## config.mk

```make
export PLATFORM = asap7
export DESIGN_NAME = vmon_h2m_decoder
export DESIGN_NICKNAME = d
export VERILOG_FILES = /design/src/rtl/vmon_h2m_pkg.sv /design/src/rtl/vmon_h2m_decoder.sv
export SDC_FILE = /design/constraint.sdc
export NUM_CORES = 1
export LEC_CHECK = 0
export BUFFER_PORTS_ARGS = -buffer_cell BUFx2_ASAP7_75t_R
export CAP_MARGIN = 25
export CORE_MARGIN = 1
export CORE_UTILIZATION = 59
export CORNER = TC
export CTS_BUF_LIST = BUFx8_ASAP7_75t_R
export DETAILED_ROUTE_END_ITERATION = 16
export PLACE_DENSITY_LB_ADDON = 0.08
export SLEW_MARGIN = 20
export SYNTH_ARGS = -nofsm -noshare
export SYNTH_HDL_FRONTEND = slang
export SYNTH_SLANG_ARGS = --single-unit
```

## constraint.sdc

```tcl
# times in ps, capacitances in fF
create_clock -name clk -period 420 [get_ports clk]
set_input_delay 0 -clock clk [delete_from_list [all_inputs] [get_ports clk]]
set_output_delay 0 -clock clk [all_outputs]
set_load 3 [all_outputs]
```

## src/rtl/vmon_h2m_pkg.sv

```systemverilog
// vmon_h2m_pkg
//   Shared definitions for the host-to-monitor frame decoder:
//   FSM state encoding, default start-of-frame byte, error codes and
//   the largest payload the decoder can ever be built for.
package vmon_h2m_pkg;

    typedef enum logic [2:0] {
        ST_IDLE = 3'd0,
        ST_OP   = 3'd1,
        ST_LEN  = 3'd2,
        ST_DATA = 3'd3,
        ST_CHK  = 3'd4,
        ST_OUT  = 3'd5
    } vmon_h2m_state_e;

    localparam logic [7:0] SOF_DEFAULT = 8'hA5;

    localparam logic [1:0] ERR_NONE = 2'd0;
    localparam logic [1:0] ERR_LEN  = 2'd1;
    localparam logic [1:0] ERR_CHK  = 2'd2;

    // cmd_data is 64 bits wide, so no build may carry more than 8 bytes.
    localparam int unsigned MAX_LEN_LIMIT = 8;

endpackage

```

## src/rtl/vmon_h2m_decoder.sv

```systemverilog
// vmon_h2m_decoder
//   Decodes host-to-monitor frames of the form
//     SOF, OP, LEN, LEN payload bytes, CHK   (CHK = XOR of OP, LEN, payload)
//   and presents each accepted frame as one command.
//
// Handshakes: both streams use strict valid/ready. A byte/command moves on a
//   rising clk edge where valid && ready. A producer keeps valid and payload
//   stable until the transfer; ready never depends combinationally on valid.
//
// Ports
//   clk, rst_n           clock, asynchronous active-low reset
//   h2m_data/valid/ready input byte stream (ready low only while a command waits)
//   cmd_valid/ready      output command handshake
//   cmd_op/len/data      decoded opcode, payload count, payload (byte i at [8i+7:8i])
//   err_pulse, err_code  one-cycle rejection pulse; code of the latest rejection
//   frame_cnt, err_cnt   accepted frames (wrapping), rejected frames (saturating)
//   dbg_state            current FSM state, for checkers
module vmon_h2m_decoder
    import vmon_h2m_pkg::*;
#(
    parameter int unsigned MAX_LEN = 8,          // 1..MAX_LEN_LIMIT
    parameter logic [7:0]  SOF     = SOF_DEFAULT
) (
    input  logic        clk,
    input  logic        rst_n,
    input  logic [7:0]  h2m_data,
    input  logic        h2m_valid,
    output logic        h2m_ready,
    output logic        cmd_valid,
    input  logic        cmd_ready,
    output logic [7:0]  cmd_op,
    output logic [3:0]  cmd_len,
    output logic [63:0] cmd_data,
    output logic        err_pulse,
    output logic [1:0]  err_code,
    output logic [7:0]  frame_cnt,
    output logic [7:0]  err_cnt,
    output logic [2:0]  dbg_state
);

    localparam logic [7:0] MAX_LEN_B = 8'(MAX_LEN);

    vmon_h2m_state_e state_q, state_d;
    logic [7:0]  op_q, op_d;
    logic [3:0]  len_q, len_d;
    logic [63:0] data_q, data_d;
    logic [3:0]  cnt_q, cnt_d;
    logic [7:0]  xor_q, xor_d;
    logic        err_pulse_q, err_pulse_d;
    logic [1:0]  err_code_q, err_code_d;
    logic [7:0]  frame_cnt_q, frame_cnt_d;
    logic [7:0]  err_cnt_q, err_cnt_d;
    logic        accept;

    // Ready comes straight from the state register, so cmd_ready can never
    // reach h2m_ready through logic.
    assign h2m_ready = (state_q != ST_OUT);
    assign accept    = h2m_valid && h2m_ready;

    always_comb begin
        state_d     = state_q;
        op_d        = op_q;
        len_d       = len_q;
        data_d      = data_q;
        cnt_d       = cnt_q;
        xor_d       = xor_q;
        err_pulse_d = 1'b0;
        err_code_d  = err_code_q;
        frame_cnt_d = frame_cnt_q;
        err_cnt_d   = err_cnt_q;

        case (state_q)
            ST_IDLE: begin
                if (accept && h2m_data == SOF) begin
                    // Clear the payload now so short frames read zero above LEN.
                    data_d  = '0;
                    state_d = ST_OP;
                end
            end
            ST_OP: begin
                if (accept) begin
                    op_d    = h2m_data;
                    xor_d   = h2m_data;
                    state_d = ST_LEN;
                end
            end
            ST_LEN: begin
                if (accept) begin
                    if (h2m_data > MAX_LEN_B) begin
                        err_pulse_d = 1'b1;
                        err_code_d  = ERR_LEN;
                        if (err_cnt_q != 8'hFF) err_cnt_d = err_cnt_q + 8'd1;
                        state_d     = ST_IDLE;
                    end else begin
                        len_d   = h2m_data[3:0];
                        xor_d   = xor_q ^ h2m_data;
                        cnt_d   = 4'd0;
                        state_d = (h2m_data == 8'd0) ? ST_CHK : ST_DATA;
                    end
                end
            end
            ST_DATA: begin
                if (accept) begin
                    data_d[{cnt_q[2:0], 3'b000} +: 8] = h2m_data;
                    xor_d = xor_q ^ h2m_data;
                    cnt_d = cnt_q + 4'd1;
                    if (cnt_q == len_q - 4'd1) state_d = ST_CHK;
                end
            end
            ST_CHK: begin
                if (accept) begin
                    if (h2m_data == xor_q) begin
                        state_d = ST_OUT;
                    end else begin
                        err_pulse_d = 1'b1;
                        err_code_d  = ERR_CHK;
                        if (err_cnt_q != 8'hFF) err_cnt_d = err_cnt_q + 8'd1;
                        state_d     = ST_IDLE;
                    end
                end
            end
            ST_OUT: begin
                if (cmd_ready) begin
                    frame_cnt_d = frame_cnt_q + 8'd1;
                    state_d     = ST_IDLE;
                end
            end
            default: state_d = ST_IDLE;
        endcase
    end

    always_ff @(posedge clk or negedge rst_n) begin
        if (!rst_n) begin
            state_q     <= ST_IDLE;
            op_q        <= '0;
            len_q       <= '0;
            data_q      <= '0;
            cnt_q       <= '0;
            xor_q       <= '0;
            err_pulse_q <= 1'b0;
            err_code_q  <= ERR_NONE;
            frame_cnt_q <= '0;
            err_cnt_q   <= '0;
        end else begin
            state_q     <= state_d;
            op_q        <= op_d;
            len_q       <= len_d;
            data_q      <= data_d;
            cnt_q       <= cnt_d;
            xor_q       <= xor_d;
            err_pulse_q <= err_pulse_d;
            err_code_q  <= err_code_d;
            frame_cnt_q <= frame_cnt_d;
            err_cnt_q   <= err_cnt_d;
        end
    end

    assign cmd_valid = (state_q == ST_OUT);
    assign cmd_op    = op_q;
    assign cmd_len   = len_q;
    assign cmd_data  = data_q;
    assign err_pulse = err_pulse_q;
    assign err_code  = err_code_q;
    assign frame_cnt = frame_cnt_q;
    assign err_cnt   = err_cnt_q;
    assign dbg_state = state_q;

endmodule

```

## asap7_excerpts/config.mk

```make
# Excerpt of asap7/config.mk
# The design's config.mk overrides what is set with ?=.
export DONT_USE_CELLS          = *x1p*_ASAP7* *xp*_ASAP7*
export DONT_USE_CELLS          += SDF* ICG*
export IO_PLACER_H             ?= M4
export IO_PLACER_V             ?= M5
export PLACE_DENSITY ?= 0.60
export MIN_ROUTING_LAYER       ?= M2
export MIN_CLK_ROUTING_LAYER   ?= M4
export MAX_ROUTING_LAYER       ?= M7
```

## asap7_excerpts/tech.lef

```lef
# Excerpt of asap7/lef/asap7_tech_1x_201209.lef
LAYER M1
  TYPE ROUTING ;
  DIRECTION VERTICAL ;
  PITCH 0.036 ;
  WIDTH 0.018 ;
END M1
LAYER M2
  TYPE ROUTING ;
  DIRECTION HORIZONTAL ;
  WIDTH 0.018 ;
  PITCH 0.045 0.036 ;
END M2
LAYER M3
  TYPE ROUTING ;
  DIRECTION VERTICAL ;
  PITCH 0.036 ;
  WIDTH 0.018 ;
END M3
LAYER M4
  TYPE ROUTING ;
  DIRECTION HORIZONTAL ;
  PITCH 0.048 ;
  WIDTH 0.024 ;
END M4
LAYER M5
  TYPE ROUTING ;
  DIRECTION VERTICAL ;
  PITCH 0.048 ;
  WIDTH 0.024 ;
END M5
LAYER M6
  TYPE ROUTING ;
  DIRECTION HORIZONTAL ;
  PITCH 0.064 ;
  WIDTH 0.032 ;
END M6
LAYER M7
  TYPE ROUTING ;
  DIRECTION VERTICAL ;
  PITCH 0.064 ;
  WIDTH 0.032 ;
  TYPE ROUTING ;
  DIRECTION VERTICAL ;
END M7
# Excerpt of asap7/lef/asap7sc7p5t_28_R_1x_220121a.lef
SITE asap7sc7p5t
  CLASS CORE ;
  SIZE 0.054 BY 0.270 ;
END asap7sc7p5t
```

## asap7_excerpts/setRC.tcl

```tcl
# Excerpt of asap7/setRC.tcl
# kohm/um and fF/um, for estimates until the routed wires are extracted.
set_layer_rc -layer M2 -resistance 4.62311E-02 -capacitance 1.84542E-01
set_layer_rc -layer M3 -resistance 3.63251E-02 -capacitance 1.53955E-01
set_layer_rc -layer M4 -resistance 2.03083E-02 -capacitance 1.89434E-01
set_layer_rc -layer M5 -resistance 1.93005E-02 -capacitance 1.71593E-01
set_layer_rc -layer M6 -resistance 1.18619E-02 -capacitance 1.76146E-01
set_layer_rc -layer M7 -resistance 1.25311E-02 -capacitance 1.47030E-01
set_wire_rc -signal -resistance 3.23151E-02 -capacitance 1.73323E-01
set_wire_rc -clock -resistance 5.13971E-02 -capacitance 1.44549E-01
```

## asap7_excerpts/cells.lib

```liberty
/* Parts of the Liberty data used for synthesis and timing (excerpt, values as in the source).
   Cells: for some kinds of gate, the type with the most instances after synthesis of run 1. It also
   covers part of the worst setup path after synthesis of run 1. Some of that path's arcs have their
   delay table, with only the index points near the path's slews and loads. Of an arc's conditions,
   only those that set its delay on the path are kept. The other tables are samples, cut to their
   first index points. All files have the units and conditions of the first. Other cells, attributes
   and tables are omitted. */
/* asap7/lib/NLDM/asap7sc7p5t_INVBUF_RVT_TT_nldm_220122.lib.gz */
library (asap7sc7p5t_INVBUF_RVT_TT_nldm_211120) {
  delay_model : table_lookup;
  capacitive_load_unit (1,ff);
  leakage_power_unit : "1pW";
  time_unit : "1ps";
  voltage_unit : "1V";
  input_threshold_pct_fall : 50;
  input_threshold_pct_rise : 50;
  nom_temperature : 25;
  nom_voltage : 0.7;
  output_threshold_pct_fall : 50;
  output_threshold_pct_rise : 50;
  slew_lower_threshold_pct_fall : 10;
  slew_lower_threshold_pct_rise : 10;
  slew_upper_threshold_pct_fall : 90;
  slew_upper_threshold_pct_rise : 90;
  operating_conditions (PVT_0P7V_25C) {
    process : 1;
    temperature : 25;
    voltage : 0.7;
  }
  lu_table_template (delay_template_7x7_x1) {
    variable_1 : input_net_transition;
    variable_2 : total_output_net_capacitance;
  }
  cell (BUFx6f_ASAP7_75t_R) {
    area : 0.1458;
    pin (Y) {
      direction : output;
      function : "A";
      max_capacitance : 184.32;
      timing () {
        related_pin : "A";
        timing_sense : positive_unate;
        timing_type : combinational;
        cell_rise (delay_template_7x7_x1) {
          index_1 ("5, 10, 20");
          index_2 ("5.76, 11.52");
          values ( \
            "17.1104, 21.3629", \
            "18.8364, 23.095", \
            "22.1322, 26.3731" \
          );
        }
      }
    }
    pin (A) {
      direction : input;
      capacitance : 1.20287;
    }
  }
  cell (INVx1_ASAP7_75t_R) {
    area : 0.04374;
    leakage_power () {
      value : 51.1588;
    }
    pin (Y) {
      direction : output;
      function : "!A";
      max_capacitance : 46.08;
    }
    pin (A) {
      direction : input;
      capacitance : 0.619928;
    }
  }
  cell (INVx5_ASAP7_75t_R) {
    area : 0.10206;
    pin (Y) {
      direction : output;
      function : "!A";
      max_capacitance : 184.32;
      timing () {
        related_pin : "A";
        timing_sense : negative_unate;
        timing_type : combinational;
        cell_fall (delay_template_7x7_x1) {
          index_1 ("5, 10, 20");
          index_2 ("2.88, 5.76");
          values ( \
            "5.39867, 7.35245", \
            "6.9175, 9.04748", \
            "8.99907, 11.9048" \
          );
        }
      }
    }
    pin (A) {
      direction : input;
      capacitance : 2.90749;
    }
  }
}
/* asap7/lib/NLDM/asap7sc7p5t_OA_RVT_TT_nldm_211120.lib.gz */
library (asap7sc7p5t_OA_RVT_TT_nldm_211120) {
  power_lut_template (power_template_7x7_x1) {
    variable_1 : input_transition_time;
    variable_2 : total_output_net_capacitance;
  }
  cell (OAI21x1_ASAP7_75t_R) {
    area : 0.11664;
    leakage_power () {
      value : 140.085;
    }
    pin (Y) {
      direction : output;
      function : "(!A1 * !A2) + (!B)";
      max_capacitance : 46.08;
      internal_power () {
        related_pin : "B";
        when : "(!A1 * A2)";
        rise_power (power_template_7x7_x1) {
          index_1 ("5, 10, 20");
          index_2 ("0.72, 1.44, 2.88");
          values ( \
            "0.340016, 0.343668, 0.349536", \
            "0.330112, 0.336726, 0.33913", \
            "0.325808, 0.327741, 0.335366" \
          );
        }
      }
    }
    pin (A1) {
      direction : input;
      capacitance : 1.1124;
    }
    pin (A2) {
      direction : input;
      capacitance : 0.952497;
    }
    pin (B) {
      direction : input;
      capacitance : 1.25069;
    }
  }
}
/* asap7/lib/NLDM/asap7sc7p5t_SEQ_RVT_TT_nldm_220123.lib */
library (asap7sc7p5t_SEQ_RVT_TT_nldm_220123) {
  power_lut_template (passive_power_template_7x1) {
    variable_1 : input_transition_time;
  }
  cell (DFFASRHQNx1_ASAP7_75t_R) {
    area : 0.37908;
    leakage_power () {
      value : 288.555;
    }
    pin (QN) {
      direction : output;
      function : "IQN";
      max_capacitance : 46.08;
    }
    pin (CLK) {
      direction : input;
      capacitance : 0.462899;
      internal_power () {
        when : "(!D * !RESETN * !SETN * !QN)";
        rise_power (passive_power_template_7x1) {
          index_1 ("5, 10, 20");
          values ( \
            "0.267014, 0.264108, 0.259228" \
          );
        }
      }
    }
    pin (D) {
      direction : input;
      capacitance : 0.561679;
    }
    pin (RESETN) {
      direction : input;
      capacitance : 0.73979;
    }
    pin (SETN) {
      direction : input;
      capacitance : 1.07945;
    }
    ff (IQN,IQNN) {
      clear : "!SETN";
      clocked_on : "CLK";
      next_state : "!D";
      preset : "!RESETN";
    }
  }
}
/* asap7/lib/NLDM/asap7sc7p5t_SIMPLE_RVT_TT_nldm_211120.lib.gz */
library (asap7sc7p5t_SIMPLE_RVT_TT_nldm_211120) {
  lu_table_template (delay_template_7x7_x1) {
    variable_1 : input_net_transition;
    variable_2 : total_output_net_capacitance;
  }
  cell (OR3x2_ASAP7_75t_R) {
    area : 0.10206;
    pin (Y) {
      direction : output;
      function : "(A) + (B) + (C)";
      max_capacitance : 92.16;
      timing () {
        related_pin : "C";
        timing_sense : positive_unate;
        timing_type : combinational;
        cell_fall (delay_template_7x7_x1) {
          index_1 ("20, 40");
          index_2 ("2.88, 5.76");
          values ( \
            "42.3487, 48.9779", \
            "46.2295, 52.843" \
          );
        }
      }
    }
    pin (A) {
      direction : input;
      capacitance : 0.59146;
    }
    pin (B) {
      direction : input;
      capacitance : 0.551112;
    }
    pin (C) {
      direction : input;
      capacitance : 0.58047;
    }
  }
  cell (XNOR2x1_ASAP7_75t_R) {
    area : 0.17496;
    pin (Y) {
      direction : output;
      function : "(A * B) + (!A * !B)";
      max_capacitance : 46.08;
      timing () {
        related_pin : "B";
        timing_sense : negative_unate;
        timing_type : combinational;
        when : "!A";
        cell_rise (delay_template_7x7_x1) {
          index_1 ("20, 40, 80");
          index_2 ("0.72, 1.44");
          values ( \
            "13.9732, 17.0987", \
            "17.5456, 21.2578", \
            "22.6463, 27.2954" \
          );
        }
      }
    }
    pin (A) {
      direction : input;
      capacitance : 1.51956;
    }
    pin (B) {
      direction : input;
      capacitance : 1.51635;
    }
  }
}
```

### Use of the excerpt's cells after synthesis of run 1

Cells by type
* DFFASRHQNx1: number 110, area of all instances 41.699 µm²
* INVx1: number 104, area of all instances 4.549 µm²
* OAI21x1: number 52, area of all instances 6.065 µm²
* BUFx6f: number 7, area of all instances 1.021 µm²
* XNOR2x1: number 2, area of all instances 0.350 µm²
* INVx5: number 1, area of all instances 0.102 µm²
* OR3x2: number 1, area of all instances 0.102 µm²
* types not in the excerpt (32): number 313, area of all instances 31.376 µm²
* total: number 590, area of all instances 85.264 µm²

### Cell delays on the worst setup path before layout of run 1

OpenSTA, ideal clock, no wires.

* path type: register to register
* clock arrival at the launching flip-flop: 0.0 ps

Arcs
* DFFASRHQNx1: pins CLK->QN, transitions rise->fall, slew at the input 0.0 ps, load capacitance 3.54 fF, cell delay 68.6 ps, arrival at the output 68.6 ps
* INVx4: pins A->Y, transitions fall->rise, slew at the input 42.4 ps, load capacitance 7.94 fF, cell delay 23.6 ps, arrival at the output 92.2 ps
* AND3x1: pins A->Y, transitions rise->rise, slew at the input 27.7 ps, load capacitance 1.20 fF, cell delay 30.5 ps, arrival at the output 122.7 ps
* BUFx6f: pins A->Y, transitions rise->rise, slew at the input 17.2 ps, load capacitance 7.98 fF, cell delay 22.8 ps, arrival at the output 145.5 ps
* INVx5: pins A->Y, transitions rise->fall, slew at the input 16.1 ps, load capacitance 3.55 fF, cell delay 8.8 ps, arrival at the output 154.3 ps
* OR3x1: pins C->Y, transitions fall->fall, slew at the input 9.0 ps, load capacitance 2.84 fF, cell delay 38.2 ps, arrival at the output 192.5 ps
* OR3x2: pins C->Y, transitions fall->fall, slew at the input 26.0 ps, load capacitance 3.88 fF, cell delay 45.8 ps, arrival at the output 238.3 ps
* OR5x1: pins E->Y, transitions fall->fall, slew at the input 23.1 ps, load capacitance 1.52 fF, cell delay 53.8 ps, arrival at the output 292.2 ps
* XNOR2x1: pins B->Y, transitions fall->rise, slew at the input 22.4 ps, load capacitance 0.56 fF, cell delay 13.7 ps, arrival at the output 305.9 ps

* arrival: 305.9 ps
* required time: 392.2 ps
* slack: 86.3 ps

==> key figures, run 1 <==
Detailed routing
  – Routed WL: ~1.7 mm
  – Drt pass-1 iters: 4
  – Wl on M2: between 500 and 600 µm
  – Residual DRC: 0
  – WL M4: approximately 200 µm
  – Initial DRC count: 131
  – Routed Antenna Nets: 0
  – Routed WL per cell: 1.894 µm
  – Routed length on M3: 882 µm
  – Via density per instance: slightly below 7
  – Vias: approximately 6100

Synth
  – Async SR Flop Fraction: 100.0%
  – Main combinational cell family by area after synthesis: compound AO/OA/AOI/OAI gates
  – Synth Register Bits: 110
  – Post-synth cell types: 39
  – Synthesized instance count: slightly below 600
  – Synthesis warning total: 1
  – Syn avg cell area: around 0.14 µm²
  – Synth top area cells: DFFASRHQNx1, OAI21x1, INVx1, OA21x2, AO21x1
  – Most frequent cells after synthesis: DFFASRHQNx1, INVx1, OAI21x1
  – Yosys top cell by area: DFFASRHQNx1
  – Main synth FF type: DFFASRHQNx1
  – Post-synth top area share: 48.91%
  – Register area share after synthesis: between 40% and 50%
  – Post-synthesis xor/xnor area fraction: approximately 4.2%
  – Post-synthesis adder-cell area fraction: 0%
  – Area share of and/or/nand/nor cells after synthesis: 17.25%
  – Synth Cell Area: 85.26 µm²
  – Post-synthesis compound-gate area fraction: 19.58%
  – Most frequent cell after synthesis: DFFASRHQNx1

STA
  – Max_slew headroom: 48.73%
  – RSZ-0062 raised after global routing: false
  – Setup-failing EPs final: 0
  – Final worst slack: 30.78 ps
  – Final Skew: between 3 and 4 ps
  – Final hold vios: 0
  – Max-slew violations: 0
  – Min cycle time layout: between 300 and 400 ps
  – Setup_tns: 0 ps
  – Worst slew pin tran: ~160 ps
  – Highest clock rate: around 2600 MHz
  – Final period util: between 90% and 100%

Global routing
  – Largest net degree at the start of global routing: between 60 and 70
  – Global-route wire length before repair: between 2 and 3 mm
  – Vias in the first global route: ~5600
  – GRT overflow: 0
  – GRT Util Overall: a little over a tenth

Floorplan
  – Die Y: approximately 14 µm
  – Core Area: ~140 µm²
  – Initial Util: 59.87%
  – Die W: about 14 µm
  – Boundary Pins: approximately 110
  – Die area: slightly below 200 µm²
  – Row cnt: 44

Critical path
  – R2R depth: 6
  – WP data arrival: 427 ps
  – Critical-path cell list: AND4x1, AND4x1, NOR2x2, OR4x1, OAI21x1, OA21x2
  – Crit Path Class: flop to flop
  – CP Data Required Time: roughly 460 ps
  – Reg2reg setup slack: slightly above 30 ps
  – Slowest stage delay, CP: around 100 ps
  – Worst R2R Start: dbg_state[1]
  – CP Launch Type: flop
  – R2R Path End: cmd_data[51]
  – Critical path peak fanout: 15
  – Most used cell, CP: AND4x1
  – Crit end category: flop
  – Critical Path Slowest Stage Cell: DFFASRHQNx1

Clock tree
  – Clk slew on worst S/H paths: ~19 ps
  – Setup Buffers After CTS: 0
  – Worst-Skew Late Latency: about 56 ps
  – CTS buffer count: 9
  – CTS Hold Buffers Added: 18
  – CTS tree: built
  – Clk sink count: 110
  – H-Tree Depth: 3
  – Clk root buf: BUFx8
  – Clk buf depth: 2

Layout
  – Area delta synth->final: 18.72%
  – Fillers: 782
  – Antenna cells: 0
  – Nets: between 800 and 900
  – Share of cells above drive strength 1: 30.71%

Min path
  – Hold path endpoint: cmd_op[3]
  – Min-delay worst type: primary input to flop
  – Worst Hold Path Cells: 3
  – Worst Min Path Start: h2m_data[3]

Power
  – Leak: a little under 80 nW
  – Pwr/cell area: approximately 13000 nW/µm²
  – Max IR drop VDD: around 0.0036 V

Place
  – Pre-CTS WS: 41.07 ps
  – Dpl hpwl: ~1.2 mm
  – Port Buf Inserts: roughly 110
  – GPL Wtd Cong: approximately 0.58

Outcome
  – Status: completed

Job
  – Max_cap viols: 0
==> kinds of logic after synthesis <==
logic type      after synthesis
compound gates              156
xor+xnor                     22
buf+inv                     143
flops                       110
other cells                   1
simple gates                158
==> critical path: cells and delay by family, from the launching register on <==
kind,cells,cell delay [ps]
AND/OR/NAND/NOR,4,216
flip-flops,1,101
AO/OA/AOI/OAI,2,47
==> worst max-delay path by stage <==
stage | startpoint | to | slack, ps | cells past startpoint
after floorplan | dbg_state[0] | frame_cnt[7] | 86 | 8
after global placement | dbg_state[1] | cmd_data[52] | 49 | 6
after detailed placement | dbg_state[1] | cmd_data[51] | 41 | 6
after CTS | dbg_state[1] | cmd_data[51] | 39 | 6
after global routing | dbg_state[1] | cmd_data[40] | 23 | 6
final | dbg_state[1] | cmd_data[51] | 31 | 6
==> layer usage <==
metal  global-route usage, %  up-vias  share of wire, %
M1                         -     2243                 -
M2                     23.36     3353                33
M3                     22.40      449                52
M4                     3.639       81                12
M5                     3.523        0               4.0
M6                         0        0                 0
M7                         0        -                 0
==> sequential cells by signal, summed over array words and instances (netlist names) <==
| name | count |
|---|---|
| err_pulse | 1 |
| cmd_len | 4 |
| cnt_q | 4 |
| cmd_data | 64 |
| cmd_op | 8 |
| err_code | 2 |
| err_cnt | 8 |
| frame_cnt | 8 |
| dbg_state | 3 |
| xor_q | 8 |
==> stage by stage <==
| step | total power, mW | cells | util, % | area [µm²] | hold WS, ps |
|---|---|---|---|---|---|
| 6_report | 1.353 | 902 | 71.08 | 101.2 | 2.721 |
| 5_1_grt | 1.401 | 902 | 71.08 | 101.2 | 0.6037 |
| 4_1_cts | 1.357 | 902 | 71.08 | 101.2 | 1.358 |
| 3_5_place_dp | 1.166 | 868 | 68.52 | 97.58 | 34.40 |
| 3_3_place_gp | 1.155 | 868 | 68.52 | 97.58 | 35.84 |
| 2_1_floorplan | 1.024 | 699 | - | 90.03 | -21.16 |
==> final cells by class <==
| cell class | count | area, µm² | area share (%) |
|---|---|---|---|
| tie | 110 | 4.811 | 4.753 |
| multi-input combinational | 336 | 34.96 | 34.54 |
| sequential | 110 | 41.70 | 41.19 |
| tap | 88 | 2.566 | 2.535 |
| timing repair buffer | 134 | 10.07 | 9.952 |
| inverter | 108 | 4.884 | 4.825 |
| clock inverter | 5 | 0.3062 | 0.3025 |
| clock buffer | 11 | 1.925 | 1.901 |
==> layout by cell type (no fill, tap or decap), types with 3 or more instances in the layout <==
| cell | n |
|---|---|
| TIEHIx1 | 110 |
| OA211x2 | 5 |
| AND4x1 | 8 |
| OR3x1 | 38 |
| XNOR2x2 | 9 |
| OR5x1 | 3 |
| AND2x2 | 22 |
| BUFx8 | 12 |
| NOR2x1 | 31 |
| NAND2x2 | 4 |
| BUFx2 | 127 |
| INVx3 | 3 |
| OAI21x1 | 52 |
| NAND2x1 | 19 |
| OR4x1 | 9 |
| BUFx3 | 5 |
| XOR2x2 | 11 |
| DFFASRHQNx1 | 110 |
| AOI21x1 | 6 |
| AO32x1 | 9 |
| AND3x1 | 16 |
| INVx1 | 106 |
| OA21x2 | 40 |
| AO21x1 | 39 |
==> report_power, final <==
group | internal, mW | leakage, nW | switching (mW) | total (mW)
logic | 0.291 | 53.6 | 0.329 | 0.619
registers | 0.443 | 20.3 | 0.0980 | 0.541
clock network | 0.0926 | 2.91 | 0.100 | 0.193
total | 0.826 | 76.8 | 0.527 | 1.35
Power figures use the tool's default switching activity.
==> run 2, diff against run 1 <==
BUFFER_PORTS_ARGS = -buffer_cell BUFx4_ASAP7_75t_R   (was -buffer_cell BUFx2_ASAP7_75t_R)
MAX_ROUTING_LAYER = M5   (was unset)
==> run 2 against run 1 <==
Net effect:
- hold slack got worse by 1.3 ps
- non-clock buffer count rose by 1
- setup slack improved by 4.7 ps
- power rose by 4.7%
- register-to-register slack improved by 5 ps
- sequential power barely moved
- largest power group unchanged
- fmax rose by 1.2%
- utilization rose by 2.7 points
- combinational power rose by 9.5%
- clock power rose by 3%
- final cell count rose by 0.11%
- sequential cell count did not move
==> key figures, run 2 (synthesis gave the netlist of run 1 again) <==
Layout
  – Share of cells above drive strength 1: 31.04%
  – Area delta synth->final: 23.27%
  – Max reg flops: 64
  – Nets: around 820
  – Most frequent cells in the layout: BUFx4, DFFASRHQNx1, TIEHIx1
  – Most common cell after layout, fill and taps aside: BUFx4
  – Core Util, Final: around three quarters
  – Antenna cells: 0

Critical path
  – Crit Path Class: flop to flop
  – WP data arrival: about 420 ps
  – CP Launch Type: flop
  – Crit end category: flop
  – CP Data Required Time: approximately 460 ps
  – Critical path peak fanout: 15

Power
  – Gate power share: roughly 48%
  – Clock Power Share: between 10 and 15%
  – Max IR drop VDD: ~0.0034 V
  – Pint: between 0.8 and 0.9 mW
  – Seq pwr share: a little under two fifths
  – Sw Share: a little under two fifths
  – Pwr/cell area: roughly 13000 nW/µm²
  – Total power: between 1 and 1.5 mW
  – NetSw: between 0.5 and 0.6 mW
  – Leak: roughly 86 nW

Floorplan
  – Initial Util: ~60%
  – Die W: between 10 and 15 µm
  – Row cnt: 44
  – Boundary Pins: 112
  – Die area: 196.6 µm²
  – Die Y: around 14 µm
  – Core Area: approximately 140 µm²

Clock tree
  – Worst-Skew Late Latency: around 56 ps
  – CTS buffer count: 9
  – Clk buf depth: 2
  – Clk sink count: 110
  – Clk root buf: BUFx8
  – Clk slew on worst S/H paths: about 20 ps
  – CTS tree: built
  – H-Tree Depth: 3

Global routing
  – Vias in the first global route: 5650
  – Global-route wire length before repair: roughly 2.7 mm
  – Largest net degree at the start of global routing: around 110
  – GRT Util Overall: between 10 and 15%
  – GRT overflow: 0

STA
  – Max-slew violations: 0
  – Setup-failing EPs final: 0
  – Final Skew: 3.885 ps
  – Setup_tns: 0 ps
  – Max_slew headroom: 49.86%
  – Highest clock rate: about 2600 MHz
  – Final period util: 91.55%
  – Final hold vios: 0
  – Worst slew pin tran: 160.5 ps
  – RSZ-0062 raised after global routing: false
  – Min cycle time layout: around 380 ps

Detailed routing
  – Routed WL per cell: ~1.9 µm
  – Routed Antenna Nets: 0
  – Residual DRC: 0
  – Via density per instance: 6.812
  – Drt pass-1 iters: 4
  – Initial DRC count: 156
  – Routed WL: 1.708 mm
  – Vias: ~6200

Place
  – Port Buf Inserts: between 100 and 150
  – GPL Wtd Cong: between 0.6 and 0.7
  – Dpl hpwl: 1.239 mm

Min path
  – Min-delay worst type: primary input to flop

Job
  – Max_cap viols: 0

Outcome
  – Status: completed
[run 2: cell count changes in the layout (fill, tap and decap cells not counted), sizes merged]
cell,before,now
BUF,145,146
[run 2: worst max-delay path, stage by stage, from the launching register on]
cell and delay, ps:
DFFASRHQNx1 101, AND4x1 51, AND4x1 49, NOR2x2 23, OR4x1 92, OAI21x1 21
OA21x2 25
[run 2: per-stage QoR]
step                setup slack, ps  hold slack, ps  cell area [µm²]  std cells
floorplan                     86.34          -21.16            90.03        699
global placement              48.87           42.39            100.6        867
detailed placement            41.68           42.85            100.6        867
CTS                           40.19          0.6889            103.9        897
global route                  25.82          0.2860            105.1        903
finish                        35.50           1.465            105.1        903
[run 2: metal layers]
| metal | part of all wire, % | vias to the layer above | wire, µm | GRT usage [%] |
|---|---|---|---|---|
| M1 | - | 2245 | - | - |
| M2 | 32 | 3341 | 553 | 22.96 |
| M3 | 51 | 469 | 867 | 22.26 |
| M4 | 12 | 96 | 210 | 3.009 |
| M5 | 4.5 | 0 | 77 | 3.926 |
| M6 | 0 | 0 | 0 | - |
| M7 | 0 | - | 0 | - |
[run 2: cell type report]
class / count / area (µm²)
repair buffers: 135 / 13.87
well taps: 88 / 2.566
tie cells: 110 / 4.811
multi-input cells: 336 / 34.96
fillers: 760 / 37.31
clock inverters: 5 / 0.3937
clock buffers: 11 / 1.925
flip-flops and latches: 110 / 41.70
inverters: 108 / 4.884
[run 2: what timing repair did]
action | in CTS | in global routing
setup buffers | 0 | 0
endpoints found under the hold margin | 30 | 21
hold buffers | 14 | 4
gates resized for setup | 0 | 0
[run 2: path summary, 6_finish.rpt]
check / from / end / slack (ps) / depth (start not counted)
setup / recovery: dbg_state[1] / cmd_data[38] / 35 / 6
min in group asynchronous: rst_n / cmd_data[35] / 5 / 5
hold / removal: h2m_data[0] / cmd_op[0] / 1 / 3
setup reg to reg: dbg_state[1] / cmd_data[38] / 35 / 6
max in group asynchronous: rst_n / cmd_data[7] / 348 / 6
hold reg to reg: err_code[0] / err_code[0] / 58 / 1
[run 2: power by group through the flow]
stage	clock network (mW)	logic [mW]	registers [mW]
after floorplan	0	0.493	0.531
after global placement	0	0.664	0.547
after detailed placement	0	0.673	0.550
after CTS	0.200	0.678	0.542
after global routing	0.208	0.708	0.549
final	0.198	0.678	0.541
